[src/rtl/juice_dispenser.sv]
// juice_dispenser: turns request edges into timed pump pours or coin bursts, one request queued; outputs registered (action starts 1 cycle after edge).
// `CUP_SENSE_EN adds WAIT_CUP and a pour abort on cup removal; without it cup_present is ignored and cup_error is 0.
module juice_dispenser #(
    parameter int POUR_CYCLES  = 8,
    parameter int CHANGE_COINS = 4,
    parameter int COIN_PULSE   = 2,
    parameter int COIN_GAP     = 2
) (
    input  logic clk,
    input  logic rst,
    input  logic juice_1,
    input  logic juice_2,
    input  logic return_change,
    input  logic cup_present,
    output logic pump_1,
    output logic pump_2,
    output logic coin_out,
    output logic busy,
    output logic done,
    output logic overflow,
    output logic cup_error
);
    localparam int PH_A   = (POUR_CYCLES > COIN_PULSE) ? POUR_CYCLES : COIN_PULSE;
    localparam int PH_MAX = (PH_A > COIN_GAP) ? PH_A : COIN_GAP;
    localparam int PH_W   = (PH_MAX > 1) ? $clog2(PH_MAX + 1) : 1;
    localparam int CN_W   = (CHANGE_COINS > 1) ? $clog2(CHANGE_COINS + 1) : 1;

    localparam logic [PH_W-1:0] POUR_LD = PH_W'(POUR_CYCLES - 1);
    localparam logic [PH_W-1:0] HI_LD   = PH_W'(COIN_PULSE - 1);
    localparam logic [PH_W-1:0] LO_LD   = PH_W'(COIN_GAP - 1);
    localparam logic [CN_W-1:0] COIN_LD = CN_W'(CHANGE_COINS - 1);

    typedef enum logic [1:0] {K_P1 = 2'd0, K_P2 = 2'd1, K_CHG = 2'd2} kind_t;

    typedef enum logic [2:0] {
        S_IDLE, S_POUR, S_COIN_HI, S_COIN_LO, S_DONE
`ifdef CUP_SENSE_EN
        , S_WAIT_CUP
`endif
    } state_t;

    state_t          r_state;
    logic [PH_W-1:0] r_ph_cnt;
    logic [CN_W-1:0] r_coin_cnt;
    logic [2:0]      r_in_q;
    logic            r_pend_vld;
    kind_t           r_pend_kind;
    logic            r_pump_1, r_pump_2, r_coin_out, r_busy, r_done, r_overflow, r_cup_error;
`ifdef CUP_SENSE_EN
    kind_t           r_kind;
`else
    logic            w_unused_cup;
    assign w_unused_cup = cup_present;
`endif

    logic [2:0] w_req;
    logic       w_start_vld, w_pend_vld, w_drop;
    kind_t      w_start_kind, w_pend_kind;

    // bit order of w_req is the priority order: juice_1 first
    assign w_req = {return_change, juice_2, juice_1} & ~r_in_q;

    always_comb begin
        w_start_vld  = 1'b0;
        w_start_kind = r_pend_kind;
        w_pend_vld   = r_pend_vld;
        w_pend_kind  = r_pend_kind;
        w_drop       = 1'b0;
        if (r_state == S_IDLE && r_pend_vld) begin
            w_start_vld = 1'b1;
            w_pend_vld  = 1'b0;
        end
        for (int k = 0; k < 3; k++) begin
            if (w_req[k]) begin
                if (r_state == S_IDLE && !w_start_vld) begin
                    w_start_vld  = 1'b1;
                    w_start_kind = kind_t'(k[1:0]);
                end else if (!w_pend_vld) begin
                    w_pend_vld  = 1'b1;
                    w_pend_kind = kind_t'(k[1:0]);
                end else begin
                    w_drop = 1'b1;
                end
            end
        end
    end

    always_ff @(posedge clk or posedge rst) begin
        if (rst) begin
            r_state     <= S_IDLE;
            r_ph_cnt    <= '0;
            r_coin_cnt  <= '0;
            r_in_q      <= 3'b111;
            r_pend_vld  <= 1'b0;
            r_pend_kind <= K_P1;
            r_pump_1    <= 1'b0;
            r_pump_2    <= 1'b0;
            r_coin_out  <= 1'b0;
            r_busy      <= 1'b0;
            r_done      <= 1'b0;
            r_overflow  <= 1'b0;
            r_cup_error <= 1'b0;
`ifdef CUP_SENSE_EN
            r_kind      <= K_P1;
`endif
        end else begin
            r_in_q      <= {return_change, juice_2, juice_1};
            r_pend_vld  <= w_pend_vld;
            r_pend_kind <= w_pend_kind;
            r_done      <= 1'b0;
            r_cup_error <= 1'b0;
            if (w_drop)
                r_overflow <= 1'b1;
            case (r_state)
                S_IDLE: begin
                    if (w_start_vld) begin
                        r_busy <= 1'b1;
                        if (w_start_kind == K_CHG) begin
                            r_state    <= S_COIN_HI;
                            r_ph_cnt   <= HI_LD;
                            r_coin_cnt <= COIN_LD;
                            r_coin_out <= 1'b1;
                        end else begin
`ifdef CUP_SENSE_EN
                            r_state <= S_WAIT_CUP;
                            r_kind  <= w_start_kind;
`else
                            r_state  <= S_POUR;
                            r_ph_cnt <= POUR_LD;
                            r_pump_1 <= (w_start_kind == K_P1);
                            r_pump_2 <= (w_start_kind == K_P2);
`endif
                        end
                    end
                end
`ifdef CUP_SENSE_EN
                S_WAIT_CUP: begin
                    if (cup_present) begin
                        r_state  <= S_POUR;
                        r_ph_cnt <= POUR_LD;
                        r_pump_1 <= (r_kind == K_P1);
                        r_pump_2 <= (r_kind == K_P2);
                    end
                end
`endif
                S_POUR: begin
`ifdef CUP_SENSE_EN
                    // cup removal wins over a normal finish in the same cycle
                    if (!cup_present) begin
                        r_state     <= S_DONE;
                        r_pump_1    <= 1'b0;
                        r_pump_2    <= 1'b0;
                        r_done      <= 1'b1;
                        r_cup_error <= 1'b1;
                    end else
`endif
                    if (r_ph_cnt == '0) begin
                        r_state  <= S_DONE;
                        r_pump_1 <= 1'b0;
                        r_pump_2 <= 1'b0;
                        r_done   <= 1'b1;
                    end else begin
                        r_ph_cnt <= r_ph_cnt - 1'b1;
                    end
                end
                S_COIN_HI: begin
                    if (r_ph_cnt != '0) begin
                        r_ph_cnt <= r_ph_cnt - 1'b1;
                    end else if (r_coin_cnt == '0) begin
                        r_state    <= S_DONE;
                        r_coin_out <= 1'b0;
                        r_done     <= 1'b1;
                    end else begin
                        r_state    <= S_COIN_LO;
                        r_ph_cnt   <= LO_LD;
                        r_coin_cnt <= r_coin_cnt - 1'b1;
                        r_coin_out <= 1'b0;
                    end
                end
                S_COIN_LO: begin
                    if (r_ph_cnt != '0) begin
                        r_ph_cnt <= r_ph_cnt - 1'b1;
                    end else begin
                        r_state    <= S_COIN_HI;
                        r_ph_cnt   <= HI_LD;
                        r_coin_out <= 1'b1;
                    end
                end
                S_DONE: begin
                    r_state <= S_IDLE;
                    r_busy  <= 1'b0;
                end
                default: begin
                    r_state    <= S_IDLE;
                    r_pump_1   <= 1'b0;
                    r_pump_2   <= 1'b0;
                    r_coin_out <= 1'b0;
                    r_busy     <= 1'b0;
                end
            endcase
        end
    end

    assign pump_1    = r_pump_1;
    assign pump_2    = r_pump_2;
    assign coin_out  = r_coin_out;
    assign busy      = r_busy;
    assign done      = r_done;
    assign overflow  = r_overflow;
    assign cup_error = r_cup_error;
endmodule

[config.mk]
export PLATFORM = asap7
export DESIGN_NAME = juice_dispenser
export DESIGN_NICKNAME = d
export VERILOG_FILES = /design/src/rtl/juice_dispenser.sv
export SDC_FILE = /design/constraint.sdc
export NUM_CORES = 1
export LEC_CHECK = 0
export ABC_AREA = 1
export BUFFER_PORTS_ARGS = -buffer_cell BUFx2_ASAP7_75t_R
export CORE_MARGIN = 1.5
export CORE_UTILIZATION = 56
export CORNER = BC
export CTS_BUF_LIST = BUFx8_ASAP7_75t_R
export CTS_CLUSTER_DIAMETER = 40
export DETAILED_ROUTE_END_ITERATION = 7
export HOLD_SLACK_MARGIN = 6.0
export PLACE_DENSITY_LB_ADDON = 0.3
export SYNTH_ARGS = -nofsm -noshare
export SYNTH_HDL_FRONTEND = slang
export SYNTH_SLANG_ARGS = --single-unit
export TNS_END_PERCENT = 5
[constraint.sdc]
# times in ps, capacitances in fF
create_clock -name clk -period 175 [get_ports clk]
set_input_delay 17.5 -clock clk [delete_from_list [all_inputs] [get_ports clk]]
set_output_delay 17.5 -clock clk [all_outputs]
set_load 10 [all_outputs]
==> impl_metrics.yaml, run 1 <==
timing:
  max_slew_margin_pct: 72.5
  final.period_utilization_pct: 115
  finalWorstSetupSlack_ps: -25.5
  rsz0062_at_grt: "yes"
  finalMaxSlewViolations: 0
  worstMarginPinSlew_ps: 88.2
  clock_skew_ps: 2.43
  setup_viol: 17
  max_freq_ghz: 4.99
  finalHoldViolations: 0
  hold_slack_ps: 5.52
  setup-tns-final_ps: -324
  finalCriticalPeriod_ps: 200
synth:
  yosys_warnings: 1
  ys_seq_area_share_pct: 36.7
  syn-cell-area_um2: 22.7
  synth-seq-cells: 22
  syn_inst: 171
  ys_types: 30
  syn_avg_cell_area_um2: 0.133
placed_design:
  place.detailed.hpwl_um: 337
  placed_area_um2: 29.4
  io_buffers: 10
  routabilityCongestion: 0.509
clock_network:
  cts_buffer_depth: 2
  cts_tree: "built"
  insertion_delay_ps: 35
  root_buffer: "BUFx8"
  clock_sinks: 22
  h-tree-depth: 1
  cts_buffers: 3
  clk_pin_slew_ps: 13
worst_setup_path:
  path_max_fanout: 6
  end_kind: "flip-flop"
  crit_chain: "BUFx6f > NAND3x2 > BUFx3 > BUFx3 > NAND2x1 > OAI21x1 > OR3x4 > OA21x2 > AOI21x1"
  start_kind: "flip-flop"
  worstPathArrival_ps: 223
  critical-path-top-delay-family: "simple AND/OR/NAND/NOR gates"
  cp_common_cell: "BUFx3"
  max_stage_delay_ps: 42
  crit_type: "flip-flop to flip-flop"
  reg2reg_slack_ps: -25
  crit_path_top_delay_cell: "DFFASRHQNx1"
  crit_required_ps: 197
  critPathBufInv: 3
cells_and_area:
  postLayoutCellArea_um2: 31.7
  final_nets: 269
  drive_gt1_share_pct: 42.0
  num-fill-cells: 154
  area_growth_pct: 39.3
  antenna_cells: 0
detailed_routing:
  vias: 1721
  drtAntennaViolNets: 0
  wl_m2_um: 147
  wl_per_cell_um: 1.42
  remaining_drc_errors: 0
  drtIter0Drc: 13
  m4WireLength_um: 28
  vias_per_cell: 5.59
  drt-pass1-iter-count: 2
  dr_wl_m3_um: 257
  totalWireLength_um: 436
grt:
  grt_pass1_vias: 1683
  gr-total-overflow: 0
  grt_max_degree: 14
  grt_first_pass_wirelength_um: 732
  grt.total_usage_pct: 6.31
job:
  maxCapViolCount: 0
run_status:
  violations: "setup timing"
  outcome: "finished, violations left"
die:
  die_h_um: 9.37
  dieArea_um2: 87.8
  io_pins: 13
  initial_core_util_pct: 57.9
  core-area_um2: 39.2
  dieWidth_um: 9.37
  num_rows: 23
worst_hold_path:
  hold_class: "primary input to flip-flop"
power:
  cellLeakagePower_nw: 19.3
  vdd_ir_drop_max_v: 0.0162
  powerDensity_nw_per_um2: 45300
power breakdown:
part,internal [mW],switching (mW),total (mW),leakage (nW)
Combinational,0.447,0.528,0.975,16.2
Sequential,0.264,0.0324,0.297,2.51
Clock,0.103,0.0603,0.164,0.609
final cells by class:
class | instances | area, µm² | share of cell area (%)
Clock buffer | 4 | 0.700 | 2.21
Inverter | 29 | 1.34 | 4.24
Multi-Input combinational cell | 114 | 12.7 | 40.0
Sequential cell | 22 | 8.34 | 26.3
Tap cell | 46 | 1.34 | 4.24
Tie cell | 23 | 1.01 | 3.18
Timing Repair Buffer | 70 | 6.27 | 19.8
flip-flops by register name, summed over array words and instances (netlist names):
register / flops
r_ph_cnt: 4
r_state: 3
pump_1: 1
coin_out: 1
r_pend_kind: 2
pump_2: 1
overflow: 1
done: 1
r_pend_vld: 1
r_coin_cnt: 3
busy: 1
r_in_q: 3
synth_stat cells (all sizes together):
cell       instances  area, µm²
NOR3               4      0.773
INV               29       1.34
NAND2             21       1.95
OAI21             11       1.28
DFFASRHQN         22       8.34
AO22               1      0.131
OAI22              1      0.146
TIELO              1     0.0437
AND4               1      0.102
OA211              1      0.117
AND3               8      0.816
OR2                3      0.262
AO21              13       1.14
AOI21             12       1.40
NOR2              19       1.72
BUF                4      0.627
OR3                1      0.131
AND2              11      0.962
NAND3              5       1.20
OA21               2      0.204
TIEHI              1     0.0437
cell usage in the layout, fill, tap and decap left out, types with 3 or more instances in the layout:
cell,synthesis,layout
AO21x1,13,12
DFFASRHQNx1,22,22
NOR3x1,3,3
OAI21x1,11,11
NAND2x2,2,4
BUFx2,1,18
NOR2x1,18,17
OR2x2,3,3
BUFx6f,2,7
AND3x1,7,7
AND2x2,11,11
NAND3x2,3,4
TIEHIx1,1,22
AOI21x1,12,12
NAND2x1,19,17
INVx1,25,25
INVx2,3,3
BUFx3,0,45
BUFx8,0,4
kinds of logic after synthesis:
logic type / synth area share [%]
and+or+nand+nor: 34.8
buffers and inverters: 8.66
other: 0.385
AOI/OAI and AO/OA: 19.4
DFF: 36.7
routing by layer:
layer / part of all wire [%] / up-vias / track usage, %
M7: 0 / - / 0
M6: 0 / 0 / 0
M5: 0.46 / 0 / 0.870
M4: 6.4 / 5 / 1.63
M3: 59 / 73 / 15.1
M2: 34 / 948 / 12.5
M1: - / 695 / -
what timing repair did:
action                                 4_1_cts  5_1_grt
setup buffers                                1        5
endpoints found under the hold margin       12        0
hold buffers                                 8        0
setup endpoints to repair                   16       17
resized for setup                            3        3
pin swaps                                   11       14
stage by stage:
| stage | power [mW] | util (%) | worst slack (ps) | cells |
|---|---|---|---|---|
| after floorplan | 0.972 | - | -22.0 | 192 |
| after global placement | 1.21 | 75.0 | -17.4 | 290 |
| after detailed placement | 1.22 | 75.0 | -20.7 | 290 |
| after CTS | 1.41 | 79.0 | -21.0 | 303 |
| after global routing | 1.48 | 80.7 | -30.1 | 308 |
| final | 1.44 | 80.7 | -25.5 | 308 |
worst min-delay path: stages:
cell and delay, ps:
BUFx2 10, BUFx2 13, BUFx2 12
path summary, 6_finish.rpt:
| check | startpoint | end | depth (start not counted) |
|---|---|---|---|
| hold / removal | juice_2 | r_in_q[1]$_DFF_PP1_ | 3 |
| setup reg to reg | r_state[0]$_DFFE_PP0P_ | r_pend_kind[0]$_DFF_PP0_ | 9 |
| setup / recovery | r_state[0]$_DFFE_PP0P_ | r_pend_kind[0]$_DFF_PP0_ | 9 |
| hold reg to reg | r_coin_cnt[2]$_DFFE_PP0P_ | r_coin_cnt[2]$_DFFE_PP0P_ | 1 |
| min in group asynchronous | rst | r_coin_cnt[2]$_DFFE_PP0P_ | 3 |
| max in group asynchronous | rst | r_ph_cnt[2]$_DFFE_PP0P_ | 4 |
Note: power is estimated with default switching activity, not from simulation.
==> inputs of run 2 (changes only) <==
--- a/config.mk
+++ b/config.mk
@@ -15,6 +15,7 @@
 export DETAILED_ROUTE_END_ITERATION = 7
 export HOLD_SLACK_MARGIN = 6.0
 export PLACE_DENSITY_LB_ADDON = 0.3
+export RECOVER_POWER = 100
 export SYNTH_ARGS = -nofsm -noshare
 export SYNTH_HDL_FRONTEND = slang
 export SYNTH_SLANG_ARGS = --single-unit
==> impl_metrics.yaml, run 2 (same netlist as run 1, synthesis figures left out) <==
run_status:
  outcome: "finished, violations left"
  violations: "setup timing"
cells_and_area:
  antenna_cells: 0
  postLayoutCellArea_um2: 31.7
  final_cell_mix: "BUFx3 (44), INVx1 (25), DFFASRHQNx1 (22), TIEHIx1 (22), BUFx2 (19)"
  area_growth_pct: 39.3
  drive_gt1_share_pct: 42.0
  final_nets: 269
  num-fill-cells: 155
  largest_reg_flops: 4
  top_register: "r_ph_cnt"
  layout_commonest_cell: "BUFx3"
detailed_routing:
  vias: 1721
  drtAntennaViolNets: 0
  drt-pass1-iter-count: 2
  drtIter0Drc: 13
  totalWireLength_um: 436
  vias_per_cell: 5.59
  remaining_drc_errors: 0
  wl_per_cell_um: 1.42
worst_setup_path:
  crit_type: "flip-flop to flip-flop"
  r2r_cells: 9
  worstPathArrival_ps: 223
  crit_required_ps: 197
  path_max_fanout: 6
  critPathCapture: "r_pend_kind[0]$_DFF_PP0_"
  start_kind: "flip-flop"
  reg2reg_slack_ps: -25
  worst_r2r_startpoint: "r_state[0]$_DFFE_PP0P_"
  timing.rr.end: "r_pend_kind[0]$_DFF_PP0_"
  crit_start: "r_state[0]$_DFFE_PP0P_"
  end_kind: "flip-flop"
timing:
  setup-tns-final_ps: -324
  final.period_utilization_pct: 115
  finalMaxSlewViolations: 0
  clock_skew_ps: 2.43
  max_slew_margin_pct: 72.7
  max_freq_ghz: 4.99
  setup_viol: 17
  worstMarginPinSlew_ps: 87.4
  rsz0062_at_grt: "yes"
  finalWorstSetupSlack_ps: -25.5
  finalHoldViolations: 0
  finalCriticalPeriod_ps: 200
  hold_slack_ps: 5.52
power:
  vdd_ir_drop_max_v: 0.0162
  powerDensity_nw_per_um2: 45300
  power_mw: 1.43
  cellLeakagePower_nw: 19.3
clock_network:
  root_buffer: "BUFx8"
  h-tree-depth: 1
  cts_tree: "built"
  clk_pin_slew_ps: 13
  insertion_delay_ps: 35
  cts_buffers: 3
  clock_sinks: 22
  cts_buffer_depth: 2
grt:
  grt_first_pass_wirelength_um: 732
  grt_pass1_vias: 1683
  gr-total-overflow: 0
  grt_use_m3_pct: 15.1
  grt.total_usage_pct: 6.31
  grt.busiest_layer: "M3"
  grt_max_degree: 14
  grt_use_m2_pct: 12.5
  grt_use_m4_pct: 1.63
worst_hold_path:
  hold_class: "primary input to flip-flop"
  min_from: "juice_2"
placed_design:
  routabilityCongestion: 0.509
  io_buffers: 10
  dp_slack_ps: -20.7
  place.detailed.hpwl_um: 337
  placed_area_um2: 29.4
die:
  die_h_um: 9.37
  core-area_um2: 39.2
  io_pins: 13
  dieArea_um2: 87.8
  dieWidth_um: 9.37
  num_rows: 23
  initial_core_util_pct: 57.9
job:
  maxCapViolCount: 0
[run 2: cell count changes in the layout (fill, tap and decap cells not counted)]
cell   change
BUFx2      +1
BUFx3      -1
[run 2: worst min-delay path by stage]
stage,end,cells after the start
floorplan,r_in_q[0]$_DFF_PP1_,0
global placement,r_in_q[2]$_DFF_PP1_,1
detailed placement,r_in_q[2]$_DFF_PP1_,1
CTS,r_in_q[0]$_DFF_PP1_,3
global route,r_in_q[1]$_DFF_PP1_,3
finish,r_in_q[1]$_DFF_PP1_,3
[run 2: layout make-up]
cell class | count | area [µm²] | share of cell area (%)
clock buffers | 4 | 0.700 | 2.21
inverters | 29 | 1.34 | 4.24
multi-input cells | 114 | 12.7 | 40.0
flip-flops and latches | 22 | 8.34 | 26.3
well taps | 46 | 1.34 | 4.24
tie cells | 23 | 1.01 | 3.18
repair buffers | 70 | 6.25 | 19.8
[run 2: critical path, cell delays in order (launching register included)]
cell         delay, ps
DFFASRHQNx1         42
BUFx6f              17
NAND3x2             12
BUFx3               16
BUFx3               13
NAND2x1             11
OAI21x1             15
OR3x4               35
OA21x2              15
AOI21x1              9
[run 2: routing by layer]
| metal | routed length [µm] | share of wire, % |
|---|---|---|
| M5 | 2 | 0.46 |
| M3 | 257 | 59 |
| M6 | 0 | 0 |
| M7 | 0 | 0 |
| M2 | 147 | 34 |
| M4 | 28 | 6.4 |
[run 2: power by group]
group          internal, mW  leakage, nW  switching (mW)  total [mW]
registers             0.264         2.51          0.0324       0.297
clock network         0.103        0.609          0.0603       0.164
logic                 0.447         16.2           0.528       0.975
total                 0.814         19.3           0.621        1.43
[run 2: metrics by stage]
stage | util (%) | instances
5_1_grt | 80.7 | 308
2_1_floorplan | - | 192
3_5_place_dp | 75.0 | 290
4_1_cts | 79.0 | 303
6_report | 80.7 | 308
3_3_place_gp | 75.0 | 290
[run 2: timing repair]
action                                 in CTS  in global routing
gates cloned                                0                  0
gates resized for setup                     3                  3
setup buffers                               1                  5
pin swaps                                  11                 14
setup endpoints to repair                  16                 17
hold buffers                                8                  0
endpoints found under the hold margin      12                  0
